===== src/rtl/mcu_mem_pkg.sv =====
// mcu_mem_pkg: shared source/lock encodings and default widths for the memory port arbiter
package mcu_mem_pkg;
  localparam int ADDR_WIDTH_DEF = 32;
  localparam int DATA_WIDTH_DEF = 32;
  typedef enum logic {SRC_INSTR = 1'b0, SRC_DATA = 1'b1} mem_src_e;
  typedef enum logic {UNLOCKED = 1'b0, LOCKED = 1'b1} lock_state_e;
  function automatic mem_src_e rr_pick(input logic instr_req, input logic data_req, input mem_src_e last_src);
    return (instr_req & data_req) ? ((last_src == SRC_DATA) ? SRC_INSTR : SRC_DATA) :
           data_req ? SRC_DATA : SRC_INSTR;
  endfunction
endpackage


===== src/rtl/mem_arb_tag_fifo.sv =====
// mem_arb_tag_fifo: in-order FIFO of granted sources, one entry per outstanding transaction
module mem_arb_tag_fifo
  import mcu_mem_pkg::*;
#(
  parameter int DEPTH = 2
) (
  input  logic     clk,
  input  logic     rst,
  input  logic     push,
  input  logic     pop,
  input  mem_src_e din,
  output logic     full,
  output logic     empty,
  output mem_src_e head
);
  localparam int PW = (DEPTH > 1) ? $clog2(DEPTH) : 1;
  localparam int CW = $clog2(DEPTH + 1);
  mem_src_e       mem [DEPTH];
  logic [PW-1:0]  wr_ptr, rd_ptr;
  logic [CW-1:0]  count;
  function automatic logic [PW-1:0] nxt(input logic [PW-1:0] p);
    return (p == PW'(DEPTH - 1)) ? '0 : p + 1'b1;
  endfunction
  assign full  = (count == CW'(DEPTH));
  assign empty = (count == '0);
  assign head  = mem[rd_ptr];
  always_ff @(posedge clk) begin
    if (rst) begin
      wr_ptr <= '0;
      rd_ptr <= '0;
      count  <= '0;
    end else begin
      if (push) begin
        mem[wr_ptr] <= din;
        wr_ptr      <= nxt(wr_ptr);
      end
      if (pop) rd_ptr <= nxt(rd_ptr);
      count <= count + CW'(push) - CW'(pop);
    end
  end
endmodule


===== src/rtl/mem_port_arbiter.sv =====
// mem_port_arbiter: round-robin sharing of one req/gnt/rvalid memory port between fetch and load/store
module mem_port_arbiter
  import mcu_mem_pkg::*;
#(
  parameter int ADDR_WIDTH      = ADDR_WIDTH_DEF,
  parameter int DATA_WIDTH      = DATA_WIDTH_DEF,
  parameter int MAX_OUTSTANDING = 2
) (
  input  logic                    clk_i,
  input  logic                    rst_i,
  input  logic                    instr_req_i,
  output logic                    instr_gnt_o,
  output logic                    instr_rvalid_o,
  input  logic [ADDR_WIDTH-1:0]   instr_addr_i,
  output logic [DATA_WIDTH-1:0]   instr_rdata_o,
  input  logic                    data_req_i,
  output logic                    data_gnt_o,
  output logic                    data_rvalid_o,
  input  logic                    data_we_i,
  input  logic [DATA_WIDTH/8-1:0] data_be_i,
  input  logic [ADDR_WIDTH-1:0]   data_addr_i,
  input  logic [DATA_WIDTH-1:0]   data_wdata_i,
  output logic [DATA_WIDTH-1:0]   data_rdata_o,
  output logic                    data_err_o,
  output logic                    mem_req_o,
  input  logic                    mem_gnt_i,
  input  logic                    mem_rvalid_i,
  output logic                    mem_we_o,
  output logic [DATA_WIDTH/8-1:0] mem_be_o,
  output logic [ADDR_WIDTH-1:0]   mem_addr_o,
  output logic [DATA_WIDTH-1:0]   mem_wdata_o,
  input  logic [DATA_WIDTH-1:0]   mem_rdata_i,
  input  logic                    mem_err_i,
  output logic                    protocol_err_o
);
  lock_state_e state;
  mem_src_e    lock_src, last_src, sel, head;
  logic        full, empty, sel_req, is_data, push, pop;
  assign sel     = (state == LOCKED) ? lock_src : rr_pick(instr_req_i, data_req_i, last_src);
  assign is_data = (sel == SRC_DATA);
  assign sel_req = is_data ? data_req_i : instr_req_i;
  // A full FIFO blocks new requests even if a response frees a slot this cycle
  assign mem_req_o   = !rst_i & sel_req & !full;
  assign push        = mem_req_o & mem_gnt_i;
  assign pop         = !rst_i & mem_rvalid_i & !empty;
  assign instr_gnt_o = push & !is_data;
  assign data_gnt_o  = push & is_data;
  assign mem_we_o    = is_data & data_we_i;
  assign mem_be_o    = is_data ? data_be_i : '1;
  assign mem_addr_o  = is_data ? data_addr_i : instr_addr_i;
  assign mem_wdata_o = is_data ? data_wdata_i : '0;
  assign instr_rvalid_o = pop & (head == SRC_INSTR);
  assign data_rvalid_o  = pop & (head == SRC_DATA);
  assign instr_rdata_o  = mem_rdata_i;
  assign data_rdata_o   = mem_rdata_i;
  assign data_err_o     = data_rvalid_o & mem_err_i;
  mem_arb_tag_fifo #(.DEPTH(MAX_OUTSTANDING)) u_tag_fifo (
    .clk   (clk_i),
    .rst   (rst_i),
    .push  (push),
    .pop   (pop),
    .din   (sel),
    .full  (full),
    .empty (empty),
    .head  (head)
  );
  // Lock holds the mux on the chosen source until the memory accepts it
  always_ff @(posedge clk_i) begin
    if (rst_i) begin
      state          <= UNLOCKED;
      lock_src       <= SRC_INSTR;
      last_src       <= SRC_DATA;
      protocol_err_o <= 1'b0;
    end else begin
      state <= (state == UNLOCKED) ? ((mem_req_o & !mem_gnt_i) ? LOCKED : UNLOCKED)
                                   : ((mem_gnt_i | !mem_req_o) ? UNLOCKED : LOCKED);
      if (state == UNLOCKED) lock_src <= sel;
      if (push) last_src <= sel;
      if (mem_rvalid_i & empty) protocol_err_o <= 1'b1;
    end
  end
endmodule

===== config.mk =====
export PLATFORM = asap7
export DESIGN_NAME = mem_port_arbiter
export DESIGN_NICKNAME = d
export VERILOG_FILES = /design/src/rtl/mcu_mem_pkg.sv /design/src/rtl/mem_arb_tag_fifo.sv /design/src/rtl/mem_port_arbiter.sv
export SDC_FILE = /design/constraint.sdc
export NUM_CORES = 1
export LEC_CHECK = 0
export CELL_PAD_IN_SITES_DETAIL_PLACEMENT = 0
export CELL_PAD_IN_SITES_GLOBAL_PLACEMENT = 1
export CORE_AREA = 0.8 0.8 9 9.2
export CORNER = TC
export CTS_CLUSTER_SIZE = 14
export DETAILED_ROUTE_END_ITERATION = 7
export DIE_AREA = 0 0 9.8 10
export DONT_BUFFER_PORTS = 1
export HOLD_SLACK_MARGIN = 6.0
export PLACE_DENSITY_LB_ADDON = 0.25
export RECOVER_POWER = 25
export SLEW_MARGIN = 25
export SYNTH_ARGS = -nofsm -noshare
export SYNTH_HDL_FRONTEND = slang
export SYNTH_HIERARCHICAL = 1
export SYNTH_MINIMUM_KEEP_SIZE = 0
export SYNTH_SLANG_ARGS = --single-unit

===== constraint.sdc =====
# times in ps, capacitances in fF
create_clock -name clk_i -period 780 [get_ports clk_i]
set_input_delay 156 -clock clk_i [delete_from_list [all_inputs] [get_ports clk_i]]
set_output_delay 156 -clock clk_i [all_outputs]
set_load 3 [all_outputs]

==> flow_summary.yaml, run 1 <==
status:
  outcome: "finished, final reports clean"
sta:
  min_period_ps: 553.6
  hold_violations: 0
  slew_violations: 0
  timing.fmax_mhz: 1806
  rsz0062_at_grt: "false"
  fin_skew_ps: 2.222
  setup_tns_ps: 0
  setup-violations-final: 0
  max-slew-margin-rel_pct: 58.54
  worst_pin_slew_ps: 132.7
  period_share_pct: 70.98
routing:
  vias: 1719
  drc: 0
  firstDrtPassIters: 2
  final_antenna_net_count: 0
  wl_per_cell_um: 2.559
  m3_length_um: 214
  drt_iter0_markers: 34
  route.m4.wl_um: 133
  routed_wl_um: 609
  wl_m2_um: 170
  vias_per_cell: 7.223
grt:
  grt_pass1_vias: 1837
  use_m4_pct: 6.664
  m3_usage_pct: 11.23
  grt_remaining_overflow: 0
  grt_pass1_wl_um: 865
  grtUsageTotal_pct: 6.709
  top_usage_layer: "M3"
  m2_usage_pct: 10.97
  grt_max_degree: 70
critical_path:
  critPathLaunchType: "input pin"
  crit_path_start: "data_req_i"
  ff2ff_path_depth: 8
  worstPathRequired_ps: 624
  r2r_end: "u_tag_fifo/count[1]$_SDFF_PP0_"
  cp_max_fo: 69
  arrival_ps: 398
  reg2reg_from: "u_tag_fifo/count[0]$_SDFF_PP0_"
  reg2reg_slack_ps: 485
  critPathCaptureType: "output pin"
  crit_type: "in -> out"
floorplan:
  fp-row-count: 31
  start_util_pct: 37.28
  die_h_um: 10
  fp.dieW_um: 9.800
  die_area_um2: 98.00
  core-area_um2: 68.25
  pin_count: 280
job:
  max_cap_viol_count: 0
cts:
  cts_tree: "built"
  cts_buffer_depth: 2
  cts_setup_buffers: 0
  cts_resized: 0
  htree_levels: 1
  numCtsBuffers: 3
  path_clk_slew_ps: 21
  cts.sinks: 11
  clock_latency_ps: 40
  cts_hold_buf: 0
  cts-root-buf: "BUFx2"
synthesis:
  synth_top_area_share_pct: 20.63
  synthTopCellsByArea: "BUFx2 (21%), AO21x1 (13%), DFFHQNx1 (13%)"
  ys_types: 27
  synth_top_area_cell: "BUFx2"
  ys_ff_latch: 11
  netlist_area_um2: 25.44
  yosys_warnings: 33
  synth_nets: 392
  synth_cells: 252
  yosysSeqAreaShare_pct: 12.61
  avgSynthCellArea_um2: 0.1010
power:
  power_frac_clock_pct: 14.4
  leakage_nw: 18.48
  p_int_w: 0.00004410
  total_power_w: 0.00007537
  power_frac_comb_pct: 55.7
  p_sw_w: 0.00003125
  powerDensity_nw_per_um2: 3623
  seqPwrFrac_pct: 29.9
  netSwitchingFraction_pct: 41.46
  ir_drop_v: 0.0006346
layout:
  final_cells: 238
  synthToLayoutAreaGrowth_pct: -18.22
  antennaDiodeCount: 0
  n_fill_cell: 323
  layout_common_cells: "AO21x1 (39), AND3x1 (35), AND2x2 (29)"
  final_common_cell: "AO21x1"
  layout-drive-gt1-share_pct: 36.93
  nNetsFinal: 317
hold_path:
  hold_start: "u_tag_fifo/mem[1]$_DFFE_PP_"
  min_path_type: "reg -> reg"
  min_to: "u_tag_fifo/mem[1]$_DFFE_PP_"
  holdPathStages: 2
placement:
  place.gp.congestion: 0.5385
  dp.cells: 234
  numPortBuffers: 0
  hpwlAfterDp_um: 522.1
==> routing by layer <==
metal	part of all wire [%]	vias up
M7	0	-
M6	0.99	0
M5	14	32
M4	22	161
M3	35	219
M2	28	709
M1	-	598
==> per-stage QoR <==
stage          hold WS [ps]  setup WS (ps)  utilization (%)  cell area, µm²
3_3_place_gp          65.73          268.6            30.23           20.63
2_1_floorplan         64.01          324.8                -           25.44
5_1_grt               68.33          213.2            30.48           20.81
3_5_place_dp          66.77          265.3            30.23           20.63
6_report              66.46          226.4            30.48           20.81
4_1_cts               66.96          264.2            30.66           20.92
==> sequential cells by signal, summed over array words and instances, names as in the netlist, named ones only <==
register and count:
u_tag_fifo/count 2, u_tag_fifo/mem 2, last_src 1, lock_src 1
protocol_err_o 1, state 1, u_tag_fifo/rd_ptr 1, u_tag_fifo/wr_ptr 1
==> power by group through the flow <==
stage	registers [W]	clock network [W]	logic [W]
2_1_floorplan	0.0000230	0	0.0000545
3_3_place_gp	0.0000231	0	0.0000422
3_5_place_dp	0.0000232	0	0.0000425
4_1_cts	0.0000226	0.0000109	0.0000426
5_1_grt	0.0000227	0.0000115	0.0000439
6_report	0.0000225	0.0000108	0.0000420
==> synth_stat cells <==
| cell | instances |
|---|---|
| NAND3x1 | 1 |
| BUFx2 | 72 |
| AND2x4 | 21 |
| AND2x2 | 28 |
| XNOR2x1 | 1 |
| BUFx6f | 1 |
| NAND2x1 | 5 |
| OR3x1 | 2 |
| BUFx4f | 3 |
| AND4x1 | 1 |
| AOI211x1 | 1 |
| BUFx12f | 3 |
| AO21x1 | 39 |
| INVx4 | 1 |
| INVx1 | 11 |
| BUFx3 | 2 |
| AO21x2 | 1 |
| DFFHQNx1 | 11 |
| OA21x2 | 2 |
| XNOR2x2 | 3 |
| AND3x1 | 35 |
| OR2x2 | 1 |
| AOI21x1 | 1 |
| AO211x2 | 1 |
| NOR2x1 | 2 |
| INVx6 | 1 |
| OA211x2 | 2 |
==> worst max-delay path by stage <==
| stage | depth (start not counted) | to |
|---|---|---|
| 6_report | 6 | mem_addr_o[26] |
| 5_1_grt | 6 | mem_addr_o[26] |
| 4_1_cts | 6 | mem_addr_o[26] |
| 3_5_place_dp | 6 | mem_addr_o[5] |
| 3_3_place_gp | 6 | mem_addr_o[17] |
| 2_1_floorplan | 8 | mem_wdata_o[10] |
==> worst max-delay path, cell delays in order <==
cell and delay, ps:
NAND2x1 7, AO21x1 17, BUFx2 61, AND2x2 50, INVx6 31, AO21x1 48
==> final cells by class <==
| type | count | area, µm² | share of cell area [%] |
|---|---|---|---|
| Sequential cell | 11 | 3.208 | 15.42 |
| Tap cell | 62 | 1.808 | 8.690 |
| Timing Repair Buffer | 1 | 0.07290 | 0.3504 |
| Inverter | 13 | 0.6415 | 3.083 |
| Multi-Input combinational cell | 147 | 14.78 | 71.06 |
| Clock buffer | 4 | 0.2916 | 1.402 |
==> kinds of logic (layout without fill, tap and decap cells) <==
logic type | Yosys count | count (layout) | share of synthesized area (%)
simple gates | 96 | 96 | 38.17
flops | 11 | 11 | 12.61
buf+inv | 94 | 18 | 29.05
compound gates | 47 | 47 | 17.59
xor+xnor | 4 | 4 | 2.579
(Power assumes the default switching activity.)
==> inputs of run 2 (changes only) <==
- CORE_AREA: 0.8 0.8 9 9.2 -> not set
- CORE_MARGIN: not set -> 0.75
- CORE_UTILIZATION: not set -> 39
- DIE_AREA: 0 0 9.8 10 -> not set
- clock period: 780 -> 560 ps (I/O delays scaled with it)
==> run 2 against run 1 <==
  * Die area is 6.4% lower
  * Flip-flop and latch count stayed put
  * Global-route usage rose by 2.1 points
  * Non-clock buffer count is the same
  * Critical endpoint is now mem_addr_o[5]
  * Core utilization is 2.5 points higher
  * Sequential power up 40%
  * Critical path depth decreased by 2
  * Worst hold slack worse by 1.0 ps
==> flow_summary.yaml, run 2 (synthesized netlist as in run 1, its figures left out) <==
job:
  max_cap_viol_count: 0
cts:
  cts_resized: 0
  path_clk_slew_ps: 21
  cts_buffer_depth: 2
  cts_tree: "built"
  clock_latency_ps: 40
  cts-root-buf: "BUFx2"
  cts_hold_buf: 0
  cts_setup_buffers: 0
  cts.sinks: 11
  htree_levels: 1
  numCtsBuffers: 3
floorplan:
  pin_count: 280
  fp-row-count: 29
  fp.dieW_um: 9.576
  start_util_pct: 40.38
  die_h_um: 9.576
  die_area_um2: 91.70
  core-area_um2: 63.00
sta:
  worst_pin_slew_ps: 132.6
  max-slew-margin-rel_pct: 58.56
  setup_tns_ps: 0
  hold_violations: 0
  period_share_pct: 75.53
  min_period_ps: 423.0
  fin_skew_ps: 2.522
  holdWs_ps: 65.42
  timing.fmax_mhz: 2364
  rsz0062_at_grt: "false"
  setup-violations-final: 0
  slew_violations: 0
placement:
  hpwlAfterDp_um: 609.6
  place.gp.congestion: 0.5710
  numPortBuffers: 0
  post_dp_cell_area_um2: 20.51
routing:
  vias: 1791
  wl_m2_um: 199
  route.m4.wl_um: 166
  final_antenna_net_count: 0
  drt_iter0_markers: 37
  m3_length_um: 246
  routed_wl_um: 716
  wl_per_cell_um: 3.060
  drc: 0
  firstDrtPassIters: 2
  vias_per_cell: 7.654
power:
  leakage_nw: 18.75
  total_power_w: 0.0001053
  powerDensity_nw_per_um2: 5059
  ir_drop_v: 0.0009527
grt:
  grtUsageTotal_pct: 8.762
  grt_pass1_wl_um: 975
  grt_max_degree: 70
  grt_remaining_overflow: 0
  grt_pass1_vias: 1815
critical_path:
  critPathCaptureType: "output pin"
  arrival_ps: 311
  cp_max_fo: 69
  worstPathRequired_ps: 448
  crit_type: "reg -> out"
  critPathLaunchType: "flop"
layout:
  utilization_pct: 33.02
  multi_input_area_um2: 14.84
  antennaDiodeCount: 0
  final_common_cell: "AO21x1"
  synthToLayoutAreaGrowth_pct: -18.22
  seq_area_um2: 3.208
  reg.largest.list: "u_tag_fifo/count: 2 flops, u_tag_fifo/mem: 2 flops"
  n_fill_cell: 314
  layout-drive-gt1-share_pct: 37.50
  layout_common_cells: "AO21x1 (39), AND3x1 (35), AND2x2 (28)"
  nNetsFinal: 317
  postLayoutCellArea_um2: 20.81
status:
  outcome: "finished, final reports clean"
hold_path:
  min_path_type: "reg -> reg"
==> run 2: cell types whose count changed in the layout (fill, tap and decap cells not counted) <==
cell,change
AND2x2,-1
AND2x4,+1
BUFx2,-1
BUFx3,+1
INVx1,-1
INVx4,+1
==> run 2: where the power goes <==
group,leakage [nW],total (W),internal (W),switching (W)
logic,16.0,0.0000589,0.0000256,0.0000333
registers,2.46,0.0000314,0.0000288,0.00000258
clock network,0.273,0.0000149,0.00000723,0.00000771
==> run 2: layer usage <==
layer  part of all wire [%]  global-route usage (%)
M5                       14                   5.967
M4                       23                   9.639
M2                       28                   14.88
M3                       34                   13.53
M7                        0                       0
M6                     0.56                  0.5193
==> run 2: area by class of cell <==
cell class                      instances  area share, %
Multi-Input combinational cell        147          71.34
Sequential cell                        11          15.42
Tap cell                               58          8.129
Inverter                               13          3.294
Clock buffer                            4          1.402
Timing Repair Buffer                    1         0.4205
==> run 2: worst paths after layout <==
| path | start | depth (start not counted) | to | slack (ps) |
|---|---|---|---|---|
| max | state$_SDFF_PP0_ | 4 | mem_addr_o[5] | 137 |
| min | u_tag_fifo/mem[1]$_DFFE_PP_ | 2 | u_tag_fifo/mem[1]$_DFFE_PP_ | 65 |
| max reg2reg | u_tag_fifo/count[0]$_SDFF_PP0_ | 8 | u_tag_fifo/count[1]$_SDFF_PP0_ | 280 |
| min reg2reg | u_tag_fifo/mem[1]$_DFFE_PP_ | 2 | u_tag_fifo/mem[1]$_DFFE_PP_ | 65 |
==> run 2: critical path, cell delays in order, from the launching register on <==
cell      delay, ps
DFFHQNx1         62
OR2x2            65
AND2x4           48
INVx6            38
AO21x1           44
==> run 2: metrics by stage <==
stage,worst slack (ps),cells
finish,137.0,234
global route,121.0,234
CTS,136.5,234
detailed placement,183.3,230
global placement,189.8,230
floorplan,192.8,252
==> inputs of run 3 (changes only) <==
- clock period: 560 -> 408 ps (I/O delays scaled with it)
==> run 3 against run 2 <==
  * Flip-flop and latch count did not move
  * Worst hold slack lost 20 ps
  * Critical path depth rose by 1
  * Setup slack worse by 76 ps
  * Via count rose by 0.84%
  * Sequential share of layout area down 0.064 points
  * Combinational power increased by 38%
  * First-iteration DRC count grew 120%
  * Critical endpoint is now mem_addr_o[6]
==> flow_summary.yaml, run 3 (synthesized netlist as in run 1, its figures left out) <==
status:
  outcome: "finished, final reports clean"
sta:
  worst_pin_slew_ps: 99.66
  setup_tns_ps: 0
  min_period_ps: 347.2
  timing.fmax_mhz: 2880
  fin_ws_ps: 60.83
  setup-violations-final: 0
  slew_violations: 0
  hold_violations: 0
  fin_skew_ps: 2.154
  period_share_pct: 85.09
  max-slew-margin-rel_pct: 68.86
  rsz0062_at_grt: "false"
job:
  max_cap_viol_count: 0
power:
  total_power_w: 0.0001448
  powerDensity_nw_per_um2: 6932
  ir_drop_v: 0.001220
  leakage_nw: 18.95
critical_path:
  cp_max_fo: 36
  crit_type: "reg -> out"
  worstPathRequired_ps: 326
  critPathCaptureType: "output pin"
  critPathLaunchType: "flop"
  arrival_ps: 266
placement:
  place.gp.congestion: 0.5653
  post_dp_cell_area_um2: 20.60
  hpwlAfterDp_um: 610
  numPortBuffers: 0
  post-place-ws_ps: 97.11
hold_path:
  min_path_type: "in -> reg"
cts:
  cts_tree: "built"
  cts_hold_buf: 0
  numCtsBuffers: 3
  cts_resized: 0
  cts_buffer_depth: 2
  path_clk_slew_ps: 21
  cts.sinks: 11
  cts_setup_buffers: 0
  cts-root-buf: "BUFx2"
  htree_levels: 1
  clock_latency_ps: 40
floorplan:
  fp.dieW_um: 9.576
  pin_count: 280
  die_h_um: 9.576
  fp-row-count: 29
  die_area_um2: 91.70
  start_util_pct: 40.38
  core-area_um2: 63.00
routing:
  vias_per_cell: 7.685
  vias: 1806
  firstDrtPassIters: 3
  final_antenna_net_count: 0
  wl_per_cell_um: 3.034
  drc: 0
  drt_iter0_markers: 83
  routed_wl_um: 713
grt:
  grt_pass1_vias: 1789
  grt_remaining_overflow: 0
  grt_max_degree: 70
  grt_pass1_wl_um: 965
  grtUsageTotal_pct: 8.674
layout:
  final_common_cell: "AO21x1"
  postLayoutCellArea_um2: 20.89
  layout-drive-gt1-share_pct: 37.85
  synthToLayoutAreaGrowth_pct: -17.88
  reg.largest.list: "u_tag_fifo/count: 2 flops, u_tag_fifo/mem: 2 flops"
  seq_area_um2: 3.208
  nNetsFinal: 318
  layout_common_cells: "AO21x1 (39), AND3x1 (35), AND2x2 (28)"
  n_fill_cell: 300
  antennaDiodeCount: 0
  multi_input_area_um2: 14.84
[run 3: final timing paths]
kind,from,endpoint,slack [ps],cells after the start
setup / recovery,state$_SDFF_PP0_,mem_addr_o[6],61,5
hold / removal,rst_i,last_src$_SDFFE_PP1P_,45,2
setup reg to reg,u_tag_fifo/count[0]$_SDFF_PP0_,u_tag_fifo/count[1]$_SDFF_PP0_,126,8
hold reg to reg,u_tag_fifo/mem[1]$_DFFE_PP_,u_tag_fifo/mem[1]$_DFFE_PP_,66,2
[run 3: critical path, stage by stage, from the launching register on]
cell and delay, ps:
DFFHQNx1 62, NAND2x1 19, AO21x1 22, BUFx3 43, AND3x1 35, AO21x1 27
[run 3: power breakdown]
| group | switching, W | internal [W] | leakage, nW | total [W] |
|---|---|---|---|---|
| clock | 0.0000107 | 0.00000993 | 0.273 | 0.0000206 |
| sequential | 0.00000369 | 0.0000395 | 2.46 | 0.0000432 |
| combinational | 0.0000458 | 0.0000352 | 16.2 | 0.0000810 |
[run 3: metal layers]
| metal | wire (µm) | vias up | global-route usage, % |
|---|---|---|---|
| M1 | - | 600 | - |
| M4 | 158 | 172 | 9.411 |
| M3 | 238 | 234 | 12.79 |
| M5 | 103 | 26 | 6.110 |
| M6 | 4 | 0 | 0.5193 |
| M2 | 209 | 774 | 15.38 |
| M7 | 0 | - | 0 |
[run 3: per-stage QoR]
step | util (%) | hold WS (ps) | instances
2_1_floorplan | - | 64.01 | 252
3_3_place_gp | 32.70 | 65.92 | 231
3_5_place_dp | 32.70 | 66.64 | 231
4_1_cts | 33.16 | 44.10 | 235
5_1_grt | 33.16 | 44.83 | 235
6_report | 33.16 | 45.12 | 235
[run 3: cell type report]
cell class              instances  area share [%]
inverters                      13           3.280
multi-input cells             147           71.04
flip-flops and latches         11           15.35
clock buffers                   4           1.396
repair buffers                  2          0.8374
well taps                      58           8.095
